==> config.mk <==
export PLATFORM = asap7
export DESIGN_NAME = fpu_issue_ctrl
export DESIGN_NICKNAME = d
export VERILOG_FILES = /design/src/rtl/fpu_issue_ctrl.sv
export SDC_FILE = /design/constraint.sdc
export NUM_CORES = 1
export LEC_CHECK = 0
export BUFFER_PORTS_ARGS = -buffer_cell BUFx2_ASAP7_75t_R
export CAP_MARGIN = 20
export CELL_PAD_IN_SITES_DETAIL_PLACEMENT = 1
export CELL_PAD_IN_SITES_GLOBAL_PLACEMENT = 1
export CORE_UTILIZATION = 40
export CORNER = WC
export DETAILED_ROUTE_END_ITERATION = 16
export PLACE_DENSITY_LB_ADDON = 0.3
export SYNTH_ARGS = -nofsm -noshare
export SYNTH_HDL_FRONTEND = slang
export SYNTH_SLANG_ARGS = --single-unit
==> constraint.sdc <==
# times in ps, capacitances in fF
create_clock -name clk -period 1490 [get_ports clk]
set_clock_uncertainty 10 [all_clocks]
set_input_delay 298 -clock clk [delete_from_list [all_inputs] [get_ports clk]]
set_output_delay 298 -clock clk [all_outputs]
set_load 1 [all_outputs]
==> src/rtl/fpu_issue_ctrl.sv <==
`default_nettype none
// ============================================================================
// Module  : fpu_issue_ctrl
// Brief   : OP-FP decode/issue stage for a combinational single-precision FPU.
//           Holds operands for LATENCY cycles, captures the result and hands it
//           to writeback over valid/ready. FPU_SGNJ_EN adds local FSGNJ* ops.
// Revision: 1.0 - initial release
// ============================================================================
module fpu_issue_ctrl #(
    parameter int LATENCY = 2
) (
    input  logic        clk,
    input  logic        rst,
    input  logic        flush,
    input  logic        valid_i,
    output logic        ready_o,
    input  logic [31:0] instr,
    input  logic [31:0] rs1_int,
    input  logic [31:0] frs1,
    input  logic [31:0] frs2,
    output logic [31:0] fpu_a,
    output logic [31:0] fpu_b,
    output logic [4:0]  fpu_sel,
    input  logic [31:0] fpu_res,
    output logic        valid_o,
    input  logic        ready_i,
    output logic [31:0] result_o,
    output logic [4:0]  rd_o,
    output logic        wb_fp_o,
    output logic        illegal_o
);
    localparam logic [1:0]       S_IDLE    = 2'd0;
    localparam logic [1:0]       S_EXEC    = 2'd1;
    localparam logic [1:0]       S_DONE    = 2'd2;
    localparam logic [6:0]       OPC_OP_FP = 7'b1010011;
    localparam int               CNT_W     = (LATENCY > 1) ? $clog2(LATENCY) : 1;
    localparam logic [CNT_W-1:0] CNT_LAST  = CNT_W'(LATENCY - 1);

    logic [1:0]       state_q, state_d;
    logic [CNT_W-1:0] cnt_q, cnt_d;
    logic [31:0]      fpu_a_q, fpu_b_q, result_q;
    logic [4:0]       fpu_sel_q, rd_q;
    logic             wb_fp_q, illegal_q;

    logic [6:0]       w_funct7;
    logic [2:0]       w_rm;
    logic [4:0]       w_rs2;
    logic             w_dec_legal, w_dec_wb_fp, w_dec_a_int, w_dec_sgnj;
    logic [4:0]       w_dec_sel;
    logic             w_accept, w_exec_last;
    logic [31:0]      w_res_mux;
    logic             w_unused_bits;

    assign w_funct7      = instr[31:25];
    assign w_rm          = instr[14:12];
    assign w_rs2         = instr[24:20];
    assign w_unused_bits = ^instr[19:15];

    always_comb begin
        w_dec_legal = 1'b1;
        w_dec_sel   = 5'd0;
        w_dec_wb_fp = 1'b1;
        w_dec_a_int = 1'b0;
        w_dec_sgnj  = 1'b0;
        if (instr[6:0] != OPC_OP_FP) begin
            w_dec_legal = 1'b0;
        end else begin
            case (w_funct7)
                7'b0000000: w_dec_sel = 5'd4;
                7'b0000100: w_dec_sel = 5'd5;
                7'b0001000: w_dec_sel = 5'd6;
                7'b0010100: begin
                    if (w_rm == 3'b000)      w_dec_sel   = 5'd7;
                    else if (w_rm == 3'b001) w_dec_sel   = 5'd8;
                    else                     w_dec_legal = 1'b0;
                end
                7'b1010000: begin
                    w_dec_wb_fp = 1'b0;
                    if (w_rm == 3'b010)      w_dec_sel   = 5'd9;
                    else if (w_rm == 3'b001) w_dec_sel   = 5'd10;
                    else if (w_rm == 3'b000) w_dec_sel   = 5'd11;
                    else                     w_dec_legal = 1'b0;
                end
                7'b1110000: begin
                    w_dec_sel   = 5'd12;
                    w_dec_wb_fp = 1'b0;
                    w_dec_legal = (w_rm == 3'b000) && (w_rs2 == 5'd0);
                end
                7'b1111000: begin
                    w_dec_sel   = 5'd13;
                    w_dec_a_int = 1'b1;
                    w_dec_legal = (w_rs2 == 5'd0);
                end
                7'b1101000: begin
                    w_dec_sel   = 5'd14;
                    w_dec_a_int = 1'b1;
                    w_dec_legal = (w_rs2 == 5'd0);
                end
                7'b1100000: begin
                    w_dec_sel   = 5'd15;
                    w_dec_wb_fp = 1'b0;
                    w_dec_legal = (w_rs2 == 5'd0);
                end
`ifdef FPU_SGNJ_EN
                7'b0010000: begin
                    w_dec_sgnj  = 1'b1;
                    w_dec_legal = (w_rm <= 3'b010);
                end
`endif
                default: w_dec_legal = 1'b0;
            endcase
        end
    end

    assign w_accept    = valid_i && ready_o && !flush;
    assign w_exec_last = (state_q == S_EXEC) && (cnt_q == CNT_LAST);

    always_ff @(posedge clk) begin
        if (rst) begin
            state_q <= S_IDLE;
            cnt_q   <= '0;
        end else begin
            state_q <= state_d;
            cnt_q   <= cnt_d;
        end
    end

    always_comb begin
        state_d = state_q;
        cnt_d   = cnt_q;
        if (flush) begin
            state_d = S_IDLE;
            cnt_d   = '0;
        end else begin
            case (state_q)
                S_IDLE: begin
                    if (w_accept && w_dec_legal) begin
                        state_d = S_EXEC;
                        cnt_d   = '0;
                    end
                end
                S_EXEC: begin
                    if (cnt_q == CNT_LAST) begin
                        state_d = S_DONE;
                        cnt_d   = '0;
                    end else begin
                        cnt_d = cnt_q + 1'b1;
                    end
                end
                S_DONE:  if (ready_i) state_d = S_IDLE;
                default: state_d = S_IDLE;
            endcase
        end
    end

    always_comb begin
        ready_o   = (state_q == S_IDLE);
        valid_o   = (state_q == S_DONE);
        fpu_a     = fpu_a_q;
        fpu_b     = fpu_b_q;
        fpu_sel   = fpu_sel_q;
        result_o  = result_q;
        rd_o      = rd_q;
        wb_fp_o   = wb_fp_q;
        illegal_o = illegal_q;
    end

`ifdef FPU_SGNJ_EN
    logic       sgnj_q;
    logic [1:0] sgnj_kind_q;
    logic       w_sgn;

    // Sign-injection needs only the held operands, so it bypasses the FPU.
    always_comb begin
        case (sgnj_kind_q)
            2'b00:   w_sgn = fpu_b_q[31];
            2'b01:   w_sgn = ~fpu_b_q[31];
            default: w_sgn = fpu_a_q[31] ^ fpu_b_q[31];
        endcase
        w_res_mux = sgnj_q ? {w_sgn, fpu_a_q[30:0]} : fpu_res;
    end

    always_ff @(posedge clk) begin
        if (rst) begin
            sgnj_q      <= 1'b0;
            sgnj_kind_q <= 2'b00;
        end else if (w_accept && w_dec_legal) begin
            sgnj_q      <= w_dec_sgnj;
            sgnj_kind_q <= w_rm[1:0];
        end
    end
`else
    logic w_unused_sgnj;
    assign w_unused_sgnj = w_dec_sgnj;
    assign w_res_mux     = fpu_res;
`endif

    always_ff @(posedge clk) begin
        if (rst) begin
            fpu_a_q   <= '0;
            fpu_b_q   <= '0;
            fpu_sel_q <= '0;
            rd_q      <= '0;
            wb_fp_q   <= 1'b0;
            illegal_q <= 1'b0;
            result_q  <= '0;
        end else begin
            illegal_q <= w_accept && !w_dec_legal;
            if (w_accept && w_dec_legal) begin
                fpu_a_q   <= w_dec_a_int ? rs1_int : frs1;
                fpu_b_q   <= frs2;
                fpu_sel_q <= w_dec_sel;
                rd_q      <= instr[11:7];
                wb_fp_q   <= w_dec_wb_fp;
            end
            if (w_exec_last && !flush) result_q <= w_res_mux;
        end
    end
endmodule
`default_nettype wire

==> impl_metrics.py, run 1 <==
metrics = {
    "synth": {
        "syn_area_per_cell_sq_um": 0.117,
        "netlist_area_sq_um": 83.6,
        "ys_seq_area_share_pct": 38.4,
        "yosysUniqueCellTypes": 26,
        "yosysWarnings": 1,
        "ys_ff_latch": 110,
        "syn_inst": 716,
        "syn_nets": 881,
    },
    "pwr": {
        "power.internal_w": 0.0000922,
        "leakage_nw": 1410,
        "ir_worst_vdd_mv": 0.536,
        "pwr-share-seq_pct": 57.5,
        "p_switching_w": 0.0000255,
        "fin_total_pwr_w": 0.000119,
        "switching_share_pct": 21.4,
        "p_per_area_nw_per_um2": 1240,
        "combPwrFrac_pct": 9.6,
        "clock_power_share_pct": 32.9,
    },
    "placement": {
        "gp_congestion": 0.542,
        "port_buffers": 268,
        "dp_slack_ps": 542,
        "dpl_cell_area_sq_um": 94.2,
        "dp_hpwl_mm": 1.56,
    },
    "setup_path": {
        "critPathArrivalTime_ps": 905,
        "worst_ep_required_time_ps": 1552,
        "cp-start-kind": "input port",
        "critPathMaxFanout": 53,
        "endpoint_kind": "flip-flop",
        "crit_type": "input port to flip-flop",
    },
    "clocking": {
        "ctsHoldBuffers": 0,
        "cts_resized": 0,
        "cts.clk_slew.worst_paths_ps": 43,
        "cts_tree": "done",
        "clockBufferDepth": 2,
        "cts_sinks": 110,
        "numCtsBuffers": 9,
        "root_buffer": "BUFx4",
        "post-cts-setup-buffers": 0,
        "clk_latency_ps": 98,
        "htreeDepth": 3,
    },
    "final_layout": {
        "final_common_cell": "BUFx2",
        "nets": 1020,
        "drive_above_1_share_pct": 51.7,
        "design_area_sq_um": 96.0,
        "num_antenna_cells": 0,
        "area_growth_pct": 14.9,
        "layout_common_cells": "272 x BUFx2, 120 x INVx1, 110 x DFFHQNx1",
    },
    "route": {
        "via_per_inst": 6.31,
        "wl_per_cell_um": 2.08,
        "vias": 6083,
        "wirelength_mm": 2.00,
        "detail-route-antenna-nets": 0,
        "route.detailed.drc": 0,
        "firstDrtPassIters": 4,
        "dr.first_iter.drc_count": 184,
    },
    "sta": {
        "hold_viol_final": 0,
        "setup-violations-final": 0,
        "max_slew.worst_pin.slew_ps": 259,
        "fin_crit_sh_pct": 56.6,
        "fmax_mhz": 1190,
        "fin_crit_ps": 843,
        "worst_slack_ps": 647,
        "fin_tns_setup_ps": 0,
        "drv_slew": 0,
        "rsz0062_at_grt": "no",
        "slew_headroom_pct": 19.1,
    },
    "global_routing": {
        "grt_max_degree": 57,
        "grt_pass1_vias": 6416,
        "track_usage_pct": 8.91,
        "overflow": 0,
        "grt_pass1_wl_mm": 3.10,
    },
    "die": {
        "ios": 275,
        "core-area_sq_um": 206,
        "die-area_sq_um": 271,
        "num_rows": 53,
        "floorplan.die.height_um": 16.5,
        "die_w_um": 16.5,
        "start_util_pct": 40.5,
    },
    "hold_path": {
        "holdCritPathClass": "flip-flop to flip-flop",
    },
    "run_status": {
        "outcome": "finished, final reports clean",
    },
    "job": {
        "max_cap_violations": 0,
    },
}
## per-stage QoR
step	util [%]	hold WS, ps	instances
final	46.5	92.0	964
after detailed placement	45.6	91.6	950
after CTS	46.5	92.9	964
after global routing	46.5	95.8	964
after floorplan	-	87.9	716
after global placement	45.6	91.1	950
## power by group through the flow
stage	logic, W	registers [W]	clock network [W]
floorplan	0.00000545	0.0000716	0
global placement	0.0000113	0.0000716	0
detailed placement	0.0000115	0.0000716	0
CTS	0.0000115	0.0000685	0.0000397
global route	0.0000120	0.0000685	0.0000416
finish	0.0000114	0.0000685	0.0000391
## cells in the mapped netlist
master    count  area, sq um
AND2x2       34         2.97
AND3x1        7        0.612
AND3x2        1        0.102
AND4x1        2        0.204
AO21x1       38         3.32
AO31x2        1        0.233
AOI211x1      1        0.175
AOI21x1       2        0.233
BUFx2        64         4.67
BUFx3        70         6.12
BUFx6f       12         1.75
DFFHQNx1    110         32.1
INVx1       121         5.29
NAND2x1     104         9.10
NOR2x1        3        0.262
NOR3x1        1        0.160
OA211x2     104         12.1
OA21x2        6        0.612
OAI21x1       5        0.583
OR2x2         6        0.525
OR3x1        10        0.875
OR3x2         1        0.102
OR4x1         6        0.612
OR5x1         4        0.467
TIELOx1       1       0.0437
XOR2x2        2        0.321
## cells by family (layout without fill, tap and decap cells)
group	Yosys count	count (layout)	synth area share, %
simple gates	179	179	19.1
flops	110	110	38.4
other cells	1	1	0.0523
compound gates	157	157	20.7
xor+xnor	2	2	0.384
buf+inv	267	409	21.3
## worst max-delay path: stages
cell     delay, ps
BUFx2           23
OR2x2           34
OR5x1          113
OR5x1           94
AO31x2         101
BUFx5          119
NAND2x1         44
OA211x2         48
## routing by layer
| layer | track usage, % | part of all wire, % | up-vias | routed length [um] |
|---|---|---|---|---|
| M4 | 4.15 | 10 | 179 | 208 |
| M3 | 17.7 | 46 | 360 | 928 |
| M5 | 4.65 | 9.1 | 0 | 182 |
| M6 | 0 | 0 | 0 | 0 |
| M1 | - | - | 2469 | - |
| M7 | 0 | 0 | - | 0 |
| M2 | 17.3 | 34 | 3075 | 685 |
## cell type report
cell class | instances | area, sq um
inverters | 121 | 5.32
well taps | 106 | 3.09
tie cells | 1 | 0.0437
multi-input cells | 338 | 33.6
fillers | 1472 | 110
clock inverters | 2 | 0.146
clock buffers | 12 | 1.68
flip-flops and latches | 110 | 32.1
repair buffers | 274 | 20.0
## registers in the layout (all words and copies together), names as in the netlist
register and count:
rd_o 5, state_q 2, result_o 32, fpu_sel 4, cnt_q 1, illegal_o 1, fpu_b 32, fpu_a 32
wb_fp_o 1
## final timing paths
check,startpoint,to,slack (ps),cells past startpoint
hold reg to reg,fpu_sel[0],fpu_sel[0],92,2
setup reg to reg,state_q[1],fpu_a[28],893,6
hold / removal,fpu_sel[0],fpu_sel[0],92,2
setup / recovery,instr[2],fpu_a[28],647,8
No activity file was read; power rests on OpenSTA's default activity.
==> run 2, diff against run 1 <==
--- a/config.mk
+++ b/config.mk
@@ -9,7 +9,7 @@
 export CAP_MARGIN = 20
 export CELL_PAD_IN_SITES_DETAIL_PLACEMENT = 1
 export CELL_PAD_IN_SITES_GLOBAL_PLACEMENT = 1
-export CORE_UTILIZATION = 40
+export CORE_UTILIZATION = 37
 export CORNER = WC
 export DETAILED_ROUTE_END_ITERATION = 16
 export PLACE_DENSITY_LB_ADDON = 0.3
==> constraint.sdc (replaced) <==
# times in ps, capacitances in fF
create_clock -name clk -period 870 [get_ports clk]
set_clock_uncertainty 10 [all_clocks]
set_input_delay 174 -clock clk [delete_from_list [all_inputs] [get_ports clk]]
set_output_delay 174 -clock clk [all_outputs]
set_load 1 [all_outputs]
==> run 2 against run 1 <==
  * Wire length down 1.5%
  * Combinational power up 63%
  * Sequential power up 71%
  * Utilization down 2.9 points
  * Worst hold slack worse by 12 ps
  * Clock power up 71%
  * Flip-flop and latch count unchanged
  * Largest power group unchanged
  * Die area up 7.1%
  * Design area up 0.91%
  * Largest cell class unchanged
  * Critical path depth unchanged
  * First-iteration DRC count down 28%
  * Total power up 70%
==> impl_metrics.py, run 2 (synthesized netlist as in run 1, its figures left out) <==
metrics = {
    "die": {
        "die_w_um": 17.0,
        "start_util_pct": 37.6,
        "core-area_sq_um": 222,
        "num_rows": 55,
        "ios": 275,
        "die-area_sq_um": 290,
        "floorplan.die.height_um": 17.0,
    },
    "sta": {
        "max_slew.worst_pin.slew_ps": 219,
        "rsz0062_at_grt": "no",
        "fin_tns_setup_ps": 0,
        "fin_crit_ps": 611,
        "fmax_mhz": 1640,
        "setup-violations-final": 0,
        "slew_headroom_pct": 31.5,
        "drv_slew": 0,
        "worst_slack_ps": 259,
        "fin_crit_sh_pct": 70.2,
        "hold_viol_final": 0,
    },
    "placement": {
        "port_buffers": 268,
        "dp_slack_ps": 153,
        "gp_congestion": 0.543,
        "dp_cells": 958,
        "dp_hpwl_mm": 1.53,
        "dpl_cell_area_sq_um": 94.7,
    },
    "setup_path": {
        "crit_type": "input port to flip-flop",
        "cp.buffers_inverters": 2,
        "crit_chain": "BUFx2, OR3x1, OR5x1, AO21x1, AND3x2, OR3x2, BUFx2, OA211x2",
        "endpoint_kind": "flip-flop",
        "cpLargestDelayFamily": "simple AND/OR/NAND/NOR gates",
        "critPathMaxFanout": 40,
        "cp_common_cell": "BUFx2",
        "max_stage_delay_ps": 105,
        "worst_ep_required_time_ps": 958,
        "critPathArrivalTime_ps": 699,
        "cp-start-kind": "input port",
        "crit_slowest_cell": "OR5x1",
        "r2r_setup_slack_ps": 344,
    },
    "clocking": {
        "ctsHoldBuffers": 0,
        "cts.clk_slew.worst_paths_ps": 54,
        "post-cts-setup-buffers": 0,
        "clockBufferDepth": 2,
        "clk_latency_ps": 102,
        "cts_tree": "done",
        "root_buffer": "BUFx4",
        "cts_resized": 0,
        "cts_sinks": 110,
        "htreeDepth": 3,
        "numCtsBuffers": 9,
    },
    "global_routing": {
        "track_usage_pct": 8.24,
        "grt_pass1_vias": 6190,
        "overflow": 0,
        "grt_max_degree": 69,
        "grt_pass1_wl_mm": 3.04,
    },
    "pwr": {
        "leakage_nw": 1420,
        "p_per_area_nw_per_um2": 2090,
        "ir_worst_vdd_mv": 0.624,
    },
    "final_layout": {
        "nets": 1024,
        "design_area_sq_um": 96.9,
        "final_common_cell": "BUFx2",
        "num_antenna_cells": 0,
        "layout_common_cells": "274 x BUFx2, 120 x INVx1, 110 x DFFHQNx1",
        "drive_above_1_share_pct": 52.1,
        "area_growth_pct": 15.9,
        "final_core_util_pct": 43.6,
        "stdcell_count": 974,
    },
    "route": {
        "wirelength_mm": 1.97,
        "detail-route-antenna-nets": 0,
        "vias": 6107,
        "via_per_inst": 6.27,
        "wl_per_cell_um": 2.03,
        "dr.first_iter.drc_count": 132,
        "route.detailed.drc": 0,
        "firstDrtPassIters": 3,
    },
    "hold_path": {
        "holdCritPathClass": "input port to flip-flop",
    },
    "job": {
        "max_cap_violations": 0,
    },
    "run_status": {
        "outcome": "finished, final reports clean",
    },
}
run 2: cell count changes in the layout (fill, tap and decap cells not counted), sizes merged:
cell	delta
CKINVDC	+2
BUF	+3
INV	+1
run 2: metal layers:
layer	vias up	track usage, %	part of all wire [%]	routed length (um)
M1	2479	-	-	-
M2	3089	16.8	36	710
M3	344	15.4	44	862
M4	193	4.10	11	219
M5	2	4.37	9.2	182
M6	0	0	0	0
M7	-	0	0	0
run 2: cell type report:
cell class / count / area (sq um)
flip-flops and latches: 110 / 32.1
fillers: 1569 / 125
well taps: 110 / 3.21
repair buffers: 278 / 20.4
multi-input cells: 338 / 33.6
inverters: 121 / 5.32
clock inverters: 5 / 0.962
tie cells: 1 / 0.0437
clock buffers: 11 / 1.24
run 2: worst paths after layout:
check        cells after the start     endpoint       start
max reg2reg                      6  result_o[9]  state_q[1]
min reg2reg                      2   fpu_sel[0]  fpu_sel[0]
max                              8    fpu_b[29]   instr[27]
min                              2   state_q[1]       flush
run 2: stage by stage:
step                power (W)  hold slack [ps]
floorplan            0.000131             87.9
global placement     0.000141             92.0
detailed placement   0.000141             91.8
CTS                  0.000204             77.2
global route         0.000208             73.4
finish               0.000203             80.0
run 2: report_power, final:
part / switching, W / internal, W
Combinational: 0.00000624 / 0.0000112
Clock: 0.0000431 / 0.0000238
Sequential: 0.0000000163 / 0.000117
Total: 0.0000493 / 0.000152
